--- src/rtl/pcpi_sched_pkg.sv ---
// pcpi_sched_pkg: shared encodings for the PCPI scheduler and the core decoder
package pcpi_sched_pkg;
   typedef enum logic [1:0] {IDLE = 2'd0, BUSY = 2'd1, DRAIN = 2'd2} state_e;
   localparam logic [6:0] MULDIV_FUNCT7 = 7'b0000001;
   localparam logic [6:0] OPCODE_REG = 7'b0110011;
   localparam logic SLOT_MUL = 1'b0;
   localparam logic SLOT_DIV = 1'b1;
   function automatic logic is_muldiv(input logic [31:0] insn);
      return insn[31:25] == MULDIV_FUNCT7;
   endfunction
endpackage

--- src/rtl/pcpi_sched_if.sv ---
// pcpi_sched_if: core-side PCPI port plus the mul and div slot ports
interface pcpi_sched_if;
   logic        pcpi_valid, pcpi_abort, pcpi_ready, pcpi_wr, pcpi_wait, pcpi_fault;
   logic [31:0] pcpi_insn, pcpi_rs1, pcpi_rs2, pcpi_rd, op_count;
   logic        mul_valid, mul_wr, mul_wait, mul_ready;
   logic        div_valid, div_wr, div_wait, div_ready;
   logic [31:0] mul_insn, mul_rs1, mul_rs2, mul_rd;
   logic [31:0] div_insn, div_rs1, div_rs2, div_rd;
   modport slave (
      input  pcpi_valid, pcpi_insn, pcpi_rs1, pcpi_rs2, pcpi_abort,
             mul_wr, mul_rd, mul_wait, mul_ready, div_wr, div_rd, div_wait, div_ready,
      output pcpi_ready, pcpi_wr, pcpi_rd, pcpi_wait, pcpi_fault, op_count,
             mul_valid, mul_insn, mul_rs1, mul_rs2, div_valid, div_insn, div_rs1, div_rs2
   );
   modport master (
      output pcpi_valid, pcpi_insn, pcpi_rs1, pcpi_rs2, pcpi_abort,
             mul_wr, mul_rd, mul_wait, mul_ready, div_wr, div_rd, div_wait, div_ready,
      input  pcpi_ready, pcpi_wr, pcpi_rd, pcpi_wait, pcpi_fault, op_count,
             mul_valid, mul_insn, mul_rs1, mul_rs2, div_valid, div_insn, div_rs1, div_rs2
   );
endinterface

--- src/rtl/pcpi_sched_timeout.sv ---
// pcpi_timeout: no-response counter, cleared on capture, stops at its last value
module pcpi_timeout #(
   parameter int TIMEOUT = 16,
   parameter int CNT_W = 5
) (
   input  logic clk,
   input  logic reset,
   input  logic clr_i,
   input  logic en_i,
   input  logic frz_i,
   output logic expire_o
);
   localparam logic [CNT_W-1:0] LAST = CNT_W'(TIMEOUT - 1);
   logic [CNT_W-1:0] cnt_q, cnt_d;
   always_comb cnt_d = clr_i ? '0 : (en_i && !frz_i && cnt_q != LAST) ? cnt_q + CNT_W'(1) : cnt_q;
   always_ff @(posedge clk) begin
      if (reset) cnt_q <= '0;
      else cnt_q <= cnt_d;
   end
   assign expire_o = en_i && cnt_q == LAST;
endmodule

--- src/rtl/pcpi_sched.sv ---
// pcpi_sched: routes PCPI M-extension ops to the mul or div slot with timeout and fault return
module pcpi_sched
   import pcpi_sched_pkg::*;
#(
   parameter int TIMEOUT = 16,
   parameter int CNT_W = 5
) (
   input logic clk,
   input logic reset,
   pcpi_sched_if.slave bus
);
   state_e state_q, state_d;
   logic [31:0] insn_q, insn_d, rs1_q, rs1_d, rs2_q, rs2_d, op_count_q, op_count_d;
   logic sel_q, sel_d, wait_seen_q, wait_seen_d;
   logic capture, busy, sel_ready, sel_wait, sel_wr, expire, done, tmo, fault, rdy, ok;
   logic [31:0] sel_rd;
   assign capture   = state_q == IDLE && bus.pcpi_valid && !bus.pcpi_abort;
   assign busy      = state_q == BUSY;
   assign sel_ready = sel_q == SLOT_DIV ? bus.div_ready : bus.mul_ready;
   assign sel_wait  = sel_q == SLOT_DIV ? bus.div_wait : bus.mul_wait;
   assign sel_wr    = sel_q == SLOT_DIV ? bus.div_wr : bus.mul_wr;
   assign sel_rd    = sel_q == SLOT_DIV ? bus.div_rd : bus.mul_rd;
   pcpi_timeout #(.TIMEOUT(TIMEOUT), .CNT_W(CNT_W)) u_timeout (
      .clk(clk), .reset(reset), .clr_i(capture), .en_i(busy),
      .frz_i(wait_seen_q || sel_wait), .expire_o(expire)
   );
   // ready wins over a same-cycle timeout; abort suppresses both
   assign done  = busy && sel_ready;
   assign tmo   = busy && !sel_ready && !wait_seen_q && expire;
   assign fault = state_q == DRAIN || tmo;
   assign rdy   = !bus.pcpi_abort && (done || fault);
   assign ok    = rdy && !fault;
   always_comb begin
      state_d     = bus.pcpi_abort ? IDLE : capture ? (is_muldiv(bus.pcpi_insn) ? BUSY : DRAIN) : rdy ? IDLE : state_q;
      insn_d      = capture ? bus.pcpi_insn : insn_q;
      rs1_d       = capture ? bus.pcpi_rs1 : rs1_q;
      rs2_d       = capture ? bus.pcpi_rs2 : rs2_q;
      sel_d       = capture ? bus.pcpi_insn[14] : sel_q;
      wait_seen_d = capture ? 1'b0 : (busy && sel_wait) ? 1'b1 : wait_seen_q;
      op_count_d  = (ok && op_count_q != '1) ? op_count_q + 32'd1 : op_count_q;
   end
   always_ff @(posedge clk) begin
      if (reset) begin
         state_q     <= IDLE;
         insn_q      <= '0;
         rs1_q       <= '0;
         rs2_q       <= '0;
         sel_q       <= SLOT_MUL;
         wait_seen_q <= 1'b0;
         op_count_q  <= '0;
      end else begin
         state_q     <= state_d;
         insn_q      <= insn_d;
         rs1_q       <= rs1_d;
         rs2_q       <= rs2_d;
         sel_q       <= sel_d;
         wait_seen_q <= wait_seen_d;
         op_count_q  <= op_count_d;
      end
   end
   assign bus.mul_valid  = busy && sel_q == SLOT_MUL;
   assign bus.div_valid  = busy && sel_q == SLOT_DIV;
   assign bus.mul_insn   = insn_q;
   assign bus.mul_rs1    = rs1_q;
   assign bus.mul_rs2    = rs2_q;
   assign bus.div_insn   = insn_q;
   assign bus.div_rs1    = rs1_q;
   assign bus.div_rs2    = rs2_q;
   assign bus.pcpi_ready = rdy;
   assign bus.pcpi_fault = rdy && fault;
   assign bus.pcpi_wr    = ok && sel_wr;
   assign bus.pcpi_rd    = ok ? sel_rd : '0;
   assign bus.pcpi_wait  = busy && wait_seen_q;
   assign bus.op_count   = op_count_q;
endmodule
--- src/flat_wrapper.sv ---
// flat-port wrapper written by rule: the top's interface ports become plain ports
module pcpi_sched_flat import pcpi_sched_pkg::*;
#(
   parameter int TIMEOUT = 16,
   parameter int CNT_W = 5
)
  (clk, reset, bus_pcpi_valid, bus_pcpi_insn, bus_pcpi_rs1, bus_pcpi_rs2, bus_pcpi_abort, bus_mul_wr, bus_mul_rd, bus_mul_wait, bus_mul_ready, bus_div_wr, bus_div_rd, bus_div_wait, bus_div_ready, bus_pcpi_ready, bus_pcpi_wr, bus_pcpi_rd, bus_pcpi_wait, bus_pcpi_fault, bus_op_count, bus_mul_valid, bus_mul_insn, bus_mul_rs1, bus_mul_rs2, bus_div_valid, bus_div_insn, bus_div_rs1, bus_div_rs2);
  pcpi_sched_if bus_i ();
  input logic clk;
  input logic reset;
  input wire logic [$bits(bus_i.pcpi_valid)-1:0] bus_pcpi_valid;
  input wire logic [$bits(bus_i.pcpi_insn)-1:0] bus_pcpi_insn;
  input wire logic [$bits(bus_i.pcpi_rs1)-1:0] bus_pcpi_rs1;
  input wire logic [$bits(bus_i.pcpi_rs2)-1:0] bus_pcpi_rs2;
  input wire logic [$bits(bus_i.pcpi_abort)-1:0] bus_pcpi_abort;
  input wire logic [$bits(bus_i.mul_wr)-1:0] bus_mul_wr;
  input wire logic [$bits(bus_i.mul_rd)-1:0] bus_mul_rd;
  input wire logic [$bits(bus_i.mul_wait)-1:0] bus_mul_wait;
  input wire logic [$bits(bus_i.mul_ready)-1:0] bus_mul_ready;
  input wire logic [$bits(bus_i.div_wr)-1:0] bus_div_wr;
  input wire logic [$bits(bus_i.div_rd)-1:0] bus_div_rd;
  input wire logic [$bits(bus_i.div_wait)-1:0] bus_div_wait;
  input wire logic [$bits(bus_i.div_ready)-1:0] bus_div_ready;
  output wire logic [$bits(bus_i.pcpi_ready)-1:0] bus_pcpi_ready;
  output wire logic [$bits(bus_i.pcpi_wr)-1:0] bus_pcpi_wr;
  output wire logic [$bits(bus_i.pcpi_rd)-1:0] bus_pcpi_rd;
  output wire logic [$bits(bus_i.pcpi_wait)-1:0] bus_pcpi_wait;
  output wire logic [$bits(bus_i.pcpi_fault)-1:0] bus_pcpi_fault;
  output wire logic [$bits(bus_i.op_count)-1:0] bus_op_count;
  output wire logic [$bits(bus_i.mul_valid)-1:0] bus_mul_valid;
  output wire logic [$bits(bus_i.mul_insn)-1:0] bus_mul_insn;
  output wire logic [$bits(bus_i.mul_rs1)-1:0] bus_mul_rs1;
  output wire logic [$bits(bus_i.mul_rs2)-1:0] bus_mul_rs2;
  output wire logic [$bits(bus_i.div_valid)-1:0] bus_div_valid;
  output wire logic [$bits(bus_i.div_insn)-1:0] bus_div_insn;
  output wire logic [$bits(bus_i.div_rs1)-1:0] bus_div_rs1;
  output wire logic [$bits(bus_i.div_rs2)-1:0] bus_div_rs2;
  assign bus_i.pcpi_valid = bus_pcpi_valid;
  assign bus_i.pcpi_insn = bus_pcpi_insn;
  assign bus_i.pcpi_rs1 = bus_pcpi_rs1;
  assign bus_i.pcpi_rs2 = bus_pcpi_rs2;
  assign bus_i.pcpi_abort = bus_pcpi_abort;
  assign bus_i.mul_wr = bus_mul_wr;
  assign bus_i.mul_rd = bus_mul_rd;
  assign bus_i.mul_wait = bus_mul_wait;
  assign bus_i.mul_ready = bus_mul_ready;
  assign bus_i.div_wr = bus_div_wr;
  assign bus_i.div_rd = bus_div_rd;
  assign bus_i.div_wait = bus_div_wait;
  assign bus_i.div_ready = bus_div_ready;
  assign bus_pcpi_ready = bus_i.pcpi_ready;
  assign bus_pcpi_wr = bus_i.pcpi_wr;
  assign bus_pcpi_rd = bus_i.pcpi_rd;
  assign bus_pcpi_wait = bus_i.pcpi_wait;
  assign bus_pcpi_fault = bus_i.pcpi_fault;
  assign bus_op_count = bus_i.op_count;
  assign bus_mul_valid = bus_i.mul_valid;
  assign bus_mul_insn = bus_i.mul_insn;
  assign bus_mul_rs1 = bus_i.mul_rs1;
  assign bus_mul_rs2 = bus_i.mul_rs2;
  assign bus_div_valid = bus_i.div_valid;
  assign bus_div_insn = bus_i.div_insn;
  assign bus_div_rs1 = bus_i.div_rs1;
  assign bus_div_rs2 = bus_i.div_rs2;
  pcpi_sched #(.TIMEOUT(TIMEOUT), .CNT_W(CNT_W)) u_core (.clk(clk), .reset(reset), .bus(bus_i));
endmodule
--- config.mk ---
export PLATFORM = asap7
export DESIGN_NAME = pcpi_sched_flat
export DESIGN_NICKNAME = d
export VERILOG_FILES = /design/src/rtl/pcpi_sched_pkg.sv /design/src/rtl/pcpi_sched_if.sv /design/src/rtl/pcpi_sched_timeout.sv /design/src/rtl/pcpi_sched.sv /design/src/flat_wrapper.sv
export SDC_FILE = /design/constraint.sdc
export NUM_CORES = 1
export LEC_CHECK = 0
export ABC_AREA = 1
export BUFFER_PORTS_ARGS = -buffer_cell BUFx2_ASAP7_75t_R
export CAP_MARGIN = 15
export CORE_ASPECT_RATIO = 1.25
export CORE_MARGIN = 1.2
export CORE_UTILIZATION = 35
export CORNER = BC
export CTS_CLUSTER_DIAMETER = 30
export DETAILED_ROUTE_END_ITERATION = 8
export HOLD_SLACK_MARGIN = 2.0
export PLACE_DENSITY = 0.6
export SETUP_SLACK_MARGIN = 30.0
export SYNTH_ARGS = -nofsm -noshare
export SYNTH_HDL_FRONTEND = slang
export SYNTH_SLANG_ARGS = --single-unit
--- constraint.sdc ---
# times in ps, capacitances in fF
create_clock -name clk -period 320 [get_ports clk]
set_clock_uncertainty 5 [all_clocks]
set_input_delay 64 -clock clk [delete_from_list [all_inputs] [get_ports clk]]
set_output_delay 64 -clock clk [all_outputs]
set_load 2 [all_outputs]
==> impl_metrics.yaml, run 1 <==
power_and_ir_drop:
  internal_power_mw: 1.27
  switching_share: 0.274
  max-vdd-ir-drop_v: 0.00443
  pwr-share-seq: 0.395
  p_comb_frac: 0.193
  power_switching_uw: 480
  power.leakage_nw: 92.3
  clkPwrFrac: 0.412
  power_per_cell_area_mw_per_mm2: 12100
route:
  routed_via_density: 6.34
  firstDrtPassIters: 4
  drt_iter0_markers: 115
  drc: 0
  num_vias: 9158
  wl_per_cell_um: 2.26
  drt_wl_total_um: 3270
  ant_nets: 0
logic_synthesis:
  ys_seq_elements: 136
  avgSynthCellArea_sq_um: 0.114
  synth_cell_types: 25
  syn_nets: 1135
  syn-cell-area_sq_um: 110
  seq_area_frac_synth: 0.359
  ys_warn_count: 1
  syn_inst: 965
final_layout:
  mostFrequentLayoutCells: "BUFx2, OA21x2, INVx1"
  fin_nets: 1458
  area_growth_pct: 30.5
  antennaDiodeCount: 0
  layout-drive-gt1-share: 0.600
  layout_commonest_cell: "BUFx2"
  design_area_sq_um: 144
  stdcell_count: 1445
placed_design:
  numPortBuffers: 431
  post-place-ws_ps: 22.4
  place_inst: 1405
  dp_hpwl_um: 2590
  post_dp_cell_area_sq_um: 136
  gp_congestion: 0.614
sta:
  setup_ws_ps: 29.7
  tns_ps: 0
  slew_headroom: 0.398
  finalCritPeriodShare: 0.907
  max_freq_mhz: 3440
  finalMaxSlewViolations: 0
  tightest_slew_ps: 193
  final.min_clock_period_ps: 290
  hold_violations: 0
  grt_setup_unrepaired: "true"
  setup_viol: 0
global_route:
  grt_max_degree: 85
  grt_pass1_wl_um: 4880
  track_usage: 0.0933
  grt_pass1_vias: 8837
  overflow: 0
min_path:
  hold_class: "primary input to flip-flop"
clock_network:
  htree_levels: 4
  hold_buffers: 0
  cts_buffer_depth: 2
  clk_pin_slew_ps: 14
  cts.sinks: 136
  clk_latency_ps: 63
  cts_tree: "built"
  root_buffer: "BUFx4"
  cts_buffers: 17
die:
  start_util: 0.359
  pin_count: 432
  dieWidth_um: 18.3
  die_y_um: 22.3
  die_area_sq_um: 407
  fp-row-count: 72
  coreArea_sq_um: 308
worst_setup_path:
  path_class: "flip-flop to output port"
  required_ps: 251
  worstSetupEndpointType: "output port"
  crit_fanout: 7
  start_kind: "flip-flop"
  worstPathArrival_ps: 221
outcome:
  status: "finished clean"
flow_run:
  cap_violations: 0
[per-layer routing]
layer / vias up / global-route usage / share of wire / routed length, um
M3: 661 / 0.167 / 0.43 / 1390
M5: 6 / 0.0536 / 0.093 / 304
M4: 278 / 0.0498 / 0.11 / 362
M7: - / 0 / 0 / 0
M6: 6 / 0 / 0 / 0
M1: 3612 / - / - / -
M2: 4595 / 0.191 / 0.37 / 1210
[metrics by stage]
| stage | hold WS, ps | total power, mW | util |
|---|---|---|---|
| final | 20.6 | 1.75 | 0.468 |
| after global routing | 16.5 | 1.80 | 0.468 |
| after CTS | 17.9 | 1.76 | 0.466 |
| after detailed placement | 31.4 | 1.04 | 0.443 |
| after global placement | 31.4 | 1.04 | 0.443 |
| after floorplan | 30.0 | 0.942 | - |
[repair_timing]
item                       in CTS  in global routing
gates cloned                    2                  0
pin swaps                       1                  1
setup endpoints to repair      34                 35
gates resized for setup        19                 20
setup buffers                   4                  2
[worst max-delay path, cell delays in order, from the launching register on]
cell and delay (ps):
DFFHQNx2 52, NAND2x1 11, OA21x2 22, INVx3 10, AND2x4 19, OA211x2 27
BUFx3 15
[cell type report]
type	instances	area [sq um]
tap	144	4.20
clock inverter	13	1.72
clock buffer	19	4.24
inverter	165	7.38
fill	1700	164
multi-input combinational	517	52.9
sequential	136	39.7
timing repair buffer	451	33.9
[power groups by stage]
stage               logic (mW)  clock network, mW  registers, mW
CTS                      0.337              0.731          0.691
detailed placement       0.333                  0          0.711
global placement         0.334                  0          0.711
finish                   0.337              0.720          0.691
floorplan                0.232                  0          0.709
global route             0.353              0.750          0.692
[state kept, by name (all words and copies together), names as in the netlist]
signal / count
u_core.u_timeout.cnt_q: 5
u_core.bus.div_rs1: 32
u_core.bus.div_rs2: 32
u_core.wait_seen_q: 1
u_core.bus.op_count: 32
u_core.state_q: 2
u_core.bus.div_insn: 32
[cells in the mapped netlist]
cell type | n | area share
OAI21x1 | 10 | 0.011
BUFx4f | 1 | 0.0011
AND2x2 | 29 | 0.023
NAND2x1 | 59 | 0.047
AO21x1 | 24 | 0.019
OR4x1 | 4 | 0.0037
AND3x1 | 31 | 0.025
NAND2x2 | 2 | 0.0026
OR2x2 | 23 | 0.018
INVx2 | 5 | 0.0026
NOR3x2 | 1 | 0.0026
NAND3x1 | 10 | 0.015
NOR3x1 | 10 | 0.015
NOR2x1 | 47 | 0.037
BUFx2 | 144 | 0.095
AOI21x1 | 37 | 0.039
XOR2x2 | 7 | 0.010
BUFx3 | 3 | 0.0024
AND4x1 | 1 | 0.00092
NOR2x2 | 2 | 0.0026
BUFx6f | 1 | 0.0013
DFFHQNx1 | 136 | 0.36
OA21x2 | 196 | 0.18
INVx1 | 160 | 0.063
OA211x2 | 22 | 0.023
[worst paths after layout]
| path | from | endpoint | slack (ps) | cells past startpoint |
|---|---|---|---|---|
| worst min-delay path | bus_pcpi_rs2[14] | u_core.bus.div_rs2[14] | 21 | 3 |
| worst max-delay path | u_core.bus.div_insn[14] | bus_pcpi_rd[21] | 30 | 6 |
| worst min register to register | u_core.u_timeout.cnt_q[3] | u_core.u_timeout.cnt_q[3] | 31 | 1 |
| worst max register to register | u_core.bus.op_count[0] | u_core.bus.op_count[6] | 54 | 10 |
[kinds of logic after synthesis]
group                  share of synthesized area
AO/OA/AOI/OAI                              0.273
XOR/XNOR                                  0.0102
buffers and inverters                      0.166
flip-flops                                 0.359
AND/OR/NAND/NOR                            0.191
Note: power is estimated with default switching activity, not from simulation.
==> inputs of run 2 (changes only) <==
--- a/config.mk
+++ b/config.mk
@@ -5,7 +5,6 @@
 export SDC_FILE = /design/constraint.sdc
 export NUM_CORES = 1
 export LEC_CHECK = 0
-export ABC_AREA = 1
 export BUFFER_PORTS_ARGS = -buffer_cell BUFx2_ASAP7_75t_R
 export CAP_MARGIN = 15
 export CORE_ASPECT_RATIO = 1.25
@@ -15,7 +14,7 @@
 export CTS_CLUSTER_DIAMETER = 30
 export DETAILED_ROUTE_END_ITERATION = 8
 export HOLD_SLACK_MARGIN = 2.0
-export PLACE_DENSITY = 0.6
+export PLACE_DENSITY = 0.61
 export SETUP_SLACK_MARGIN = 30.0
 export SYNTH_ARGS = -nofsm -noshare
 export SYNTH_HDL_FRONTEND = slang
==> impl_metrics.yaml, run 2 <==
logic_synthesis:
  syn_nets: 1058
  synthTopCellsByArea: "DFFHQNx1, OA211x2, BUFx2"
  synth_compound_area_frac: 0.185
  synth_simple_gate_area_share: 0.247
  ys_warn_count: 1
  synth_comb_area_leader: "simple AND/OR/NAND/NOR gates"
  synth_top_area_cell: "DFFHQNx1"
  yosysTopAreaCellShare: 0.385
  synthFlopType: "DFFHQNx1"
  syn_inst: 888
  synthAdderAreaFrac: 0
  ys_seq_elements: 136
  syn-cell-area_sq_um: 103
  yosysMostFrequentCell: "BUFx2"
  avgSynthCellArea_sq_um: 0.116
  synth-async-reset-ratio: 0
  synth-xor-area-share: 0.0142
  synth_cell_types: 33
  yosys-top-cells-count: "BUFx2, INVx1, DFFHQNx1, OA211x2, OR2x2"
  seq_area_frac_synth: 0.385
final_layout:
  layout-drive-gt1-share: 0.631
  area_growth_pct: 31.9
  design_area_sq_um: 136
  antennaDiodeCount: 0
  mostFrequentLayoutCells: "BUFx2, INVx1, DFFHQNx1"
  fin_nets: 1375
  layout_commonest_cell: "BUFx2"
worst_setup_path:
  cpLargestDelayFamily: "simple AND/OR/NAND/NOR gates"
  worstSetupEndpointType: "output port"
  crit_fanout: 3
  worstSetupStartpoint: "u_core.bus.div_insn[14]"
  critPathBufInv: 1
  worstPathArrival_ps: 220
  crit_chain: "AND2x4 -> AO21x1 -> OR5x1 -> AO21x1 -> NAND2x1 -> BUFx3"
  slowest_stage: "DFFHQNx2"
  critPathMaxStageDelay_ps: 47
  r2r_end: "u_core.bus.op_count[14]"
  required_ps: 251
  start_kind: "flip-flop"
  rr_startpoint: "u_core.bus.op_count[0]"
  r2r_setup_slack_ps: 50
  cpMostUsedCell: "AO21x1"
  reg2regPathDepth: 6
  path_class: "flip-flop to output port"
die:
  pin_count: 432
  coreArea_sq_um: 289
  fp-row-count: 70
  die_area_sq_um: 383
  die_y_um: 21.6
  dieWidth_um: 17.7
  start_util: 0.356
min_path:
  holdPathEnd: "u_core.state_q[1]"
  hp-start: "bus_pcpi_abort"
  worstHoldPathCells: 3
  hold_class: "primary input to flip-flop"
placed_design:
  post-place-ws_ps: 34.4
  dp_hpwl_um: 2270
  post_dp_cell_area_sq_um: 129
  numPortBuffers: 431
  gp_congestion: 0.554
clock_network:
  htree_levels: 4
  clk_latency_ps: 62
  cts_buffers: 17
  cts_tree: "built"
  clk_pin_slew_ps: 13
  cts.sinks: 136
  cts_buffer_depth: 2
  root_buffer: "BUFx4"
power_and_ir_drop:
  max-vdd-ir-drop_v: 0.00398
  power.leakage_nw: 91.9
  power_per_cell_area_mw_per_mm2: 12600
sta:
  finalCritPeriodShare: 0.905
  tightest_slew_ps: 266
  setup_viol: 0
  setup_ws_ps: 30.5
  grt_setup_unrepaired: "true"
  tns_ps: 0
  final.min_clock_period_ps: 289
  max_freq_mhz: 3450
  slew_headroom: 0.168
  hold_violations: 0
  finalMaxSlewViolations: 0
route:
  wl_m2_um: 1080
  firstDrtPassIters: 4
  routed_via_density: 6.33
  wl_m3_um: 1180
  drt_iter0_markers: 126
  wl_per_cell_um: 2.14
  num_vias: 8595
  drt_wl_total_um: 2900
  ant_nets: 0
  drc: 0
  wl_m4_um: 403
outcome:
  status: "finished clean"
global_route:
  track_usage: 0.0897
  grt_pass1_wl_um: 4400
  overflow: 0
  grt_max_degree: 120
  grt_pass1_vias: 8181
flow_run:
  cap_violations: 0
[run 2: cell count changes in the layout (fill, tap and decap cells not counted), moves of 20 or more]
cell / delta
AO21x1: +20
OA211x2: +84
OR2x2: +79
NOR2x1: -39
AND3x1: +20
NAND2x1: -47
AOI21x1: -31
OA21x2: -191
OR3x1: +22
BUFx3: -24
[run 2: worst max-delay path by stage]
stage,to,cells after the start,slack (ps)
CTS,bus_pcpi_ready,6,28
finish,bus_pcpi_ready,6,31
floorplan,bus_pcpi_ready,6,70
global route,bus_pcpi_ready,6,20
detailed placement,bus_pcpi_ready,7,34
global placement,bus_pcpi_ready,7,36
[run 2: final cells by class]
cell class / instances / area, sq um
clock buffers: 19 / 4.04
repair buffers: 450 / 33.7
flip-flops and latches: 136 / 39.7
fillers: 1580 / 153
inverters: 141 / 6.23
well taps: 140 / 4.08
multi-input cells: 459 / 46.1
clock inverters: 13 / 1.95
[run 2: worst register-to-register path: stages (launching register included)]
cell and delay (ps):
DFFHQNx1 53, OR4x2 46, OR3x2 33, OR4x1 51
AND5x2 40, AO21x1 16, OA211x2 25
[run 2: cell families (layout without fill, tap and decap cells)]
kind of cell	after synthesis	in the layout
XOR/XNOR	9	9
AO/OA/AOI/OAI	173	173
flip-flops	136	136
buffers and inverters	293	623
AND/OR/NAND/NOR	277	277
[run 2: where the power goes]
| group | internal [mW] | switching (mW) |
|---|---|---|
| combinational | 0.170 | 0.149 |
| sequential | 0.681 | 0.00933 |
| clock | 0.389 | 0.307 |
| total | 1.24 | 0.465 |
[run 2: per-layer routing]
layer	part of all wire	up-vias	track usage
M5	0.083	0	0.0482
M4	0.14	212	0.0524
M3	0.41	658	0.154
M6	0	0	0
M7	0	-	0
M1	-	3441	-
M2	0.37	4284	0.191
[run 2: per-stage QoR]
step | cells | total power [mW] | utilization | hold WS [ps]
after floorplan | 888 | 0.926 | - | 32.2
after global placement | 1319 | 1.03 | 0.445 | 35.0
after detailed placement | 1319 | 1.03 | 0.445 | 35.5
after CTS | 1358 | 1.72 | 0.469 | 15.6
after global routing | 1358 | 1.75 | 0.470 | 16.4
final | 1358 | 1.70 | 0.470 | 19.9
[run 2: what timing repair did]
action | in CTS | in global routing
gates resized for setup | 17 | 5
hold buffers | 0 | 0
pin swaps | 6 | 0
setup buffers | 7 | 0
setup endpoints to repair | 36 | 35
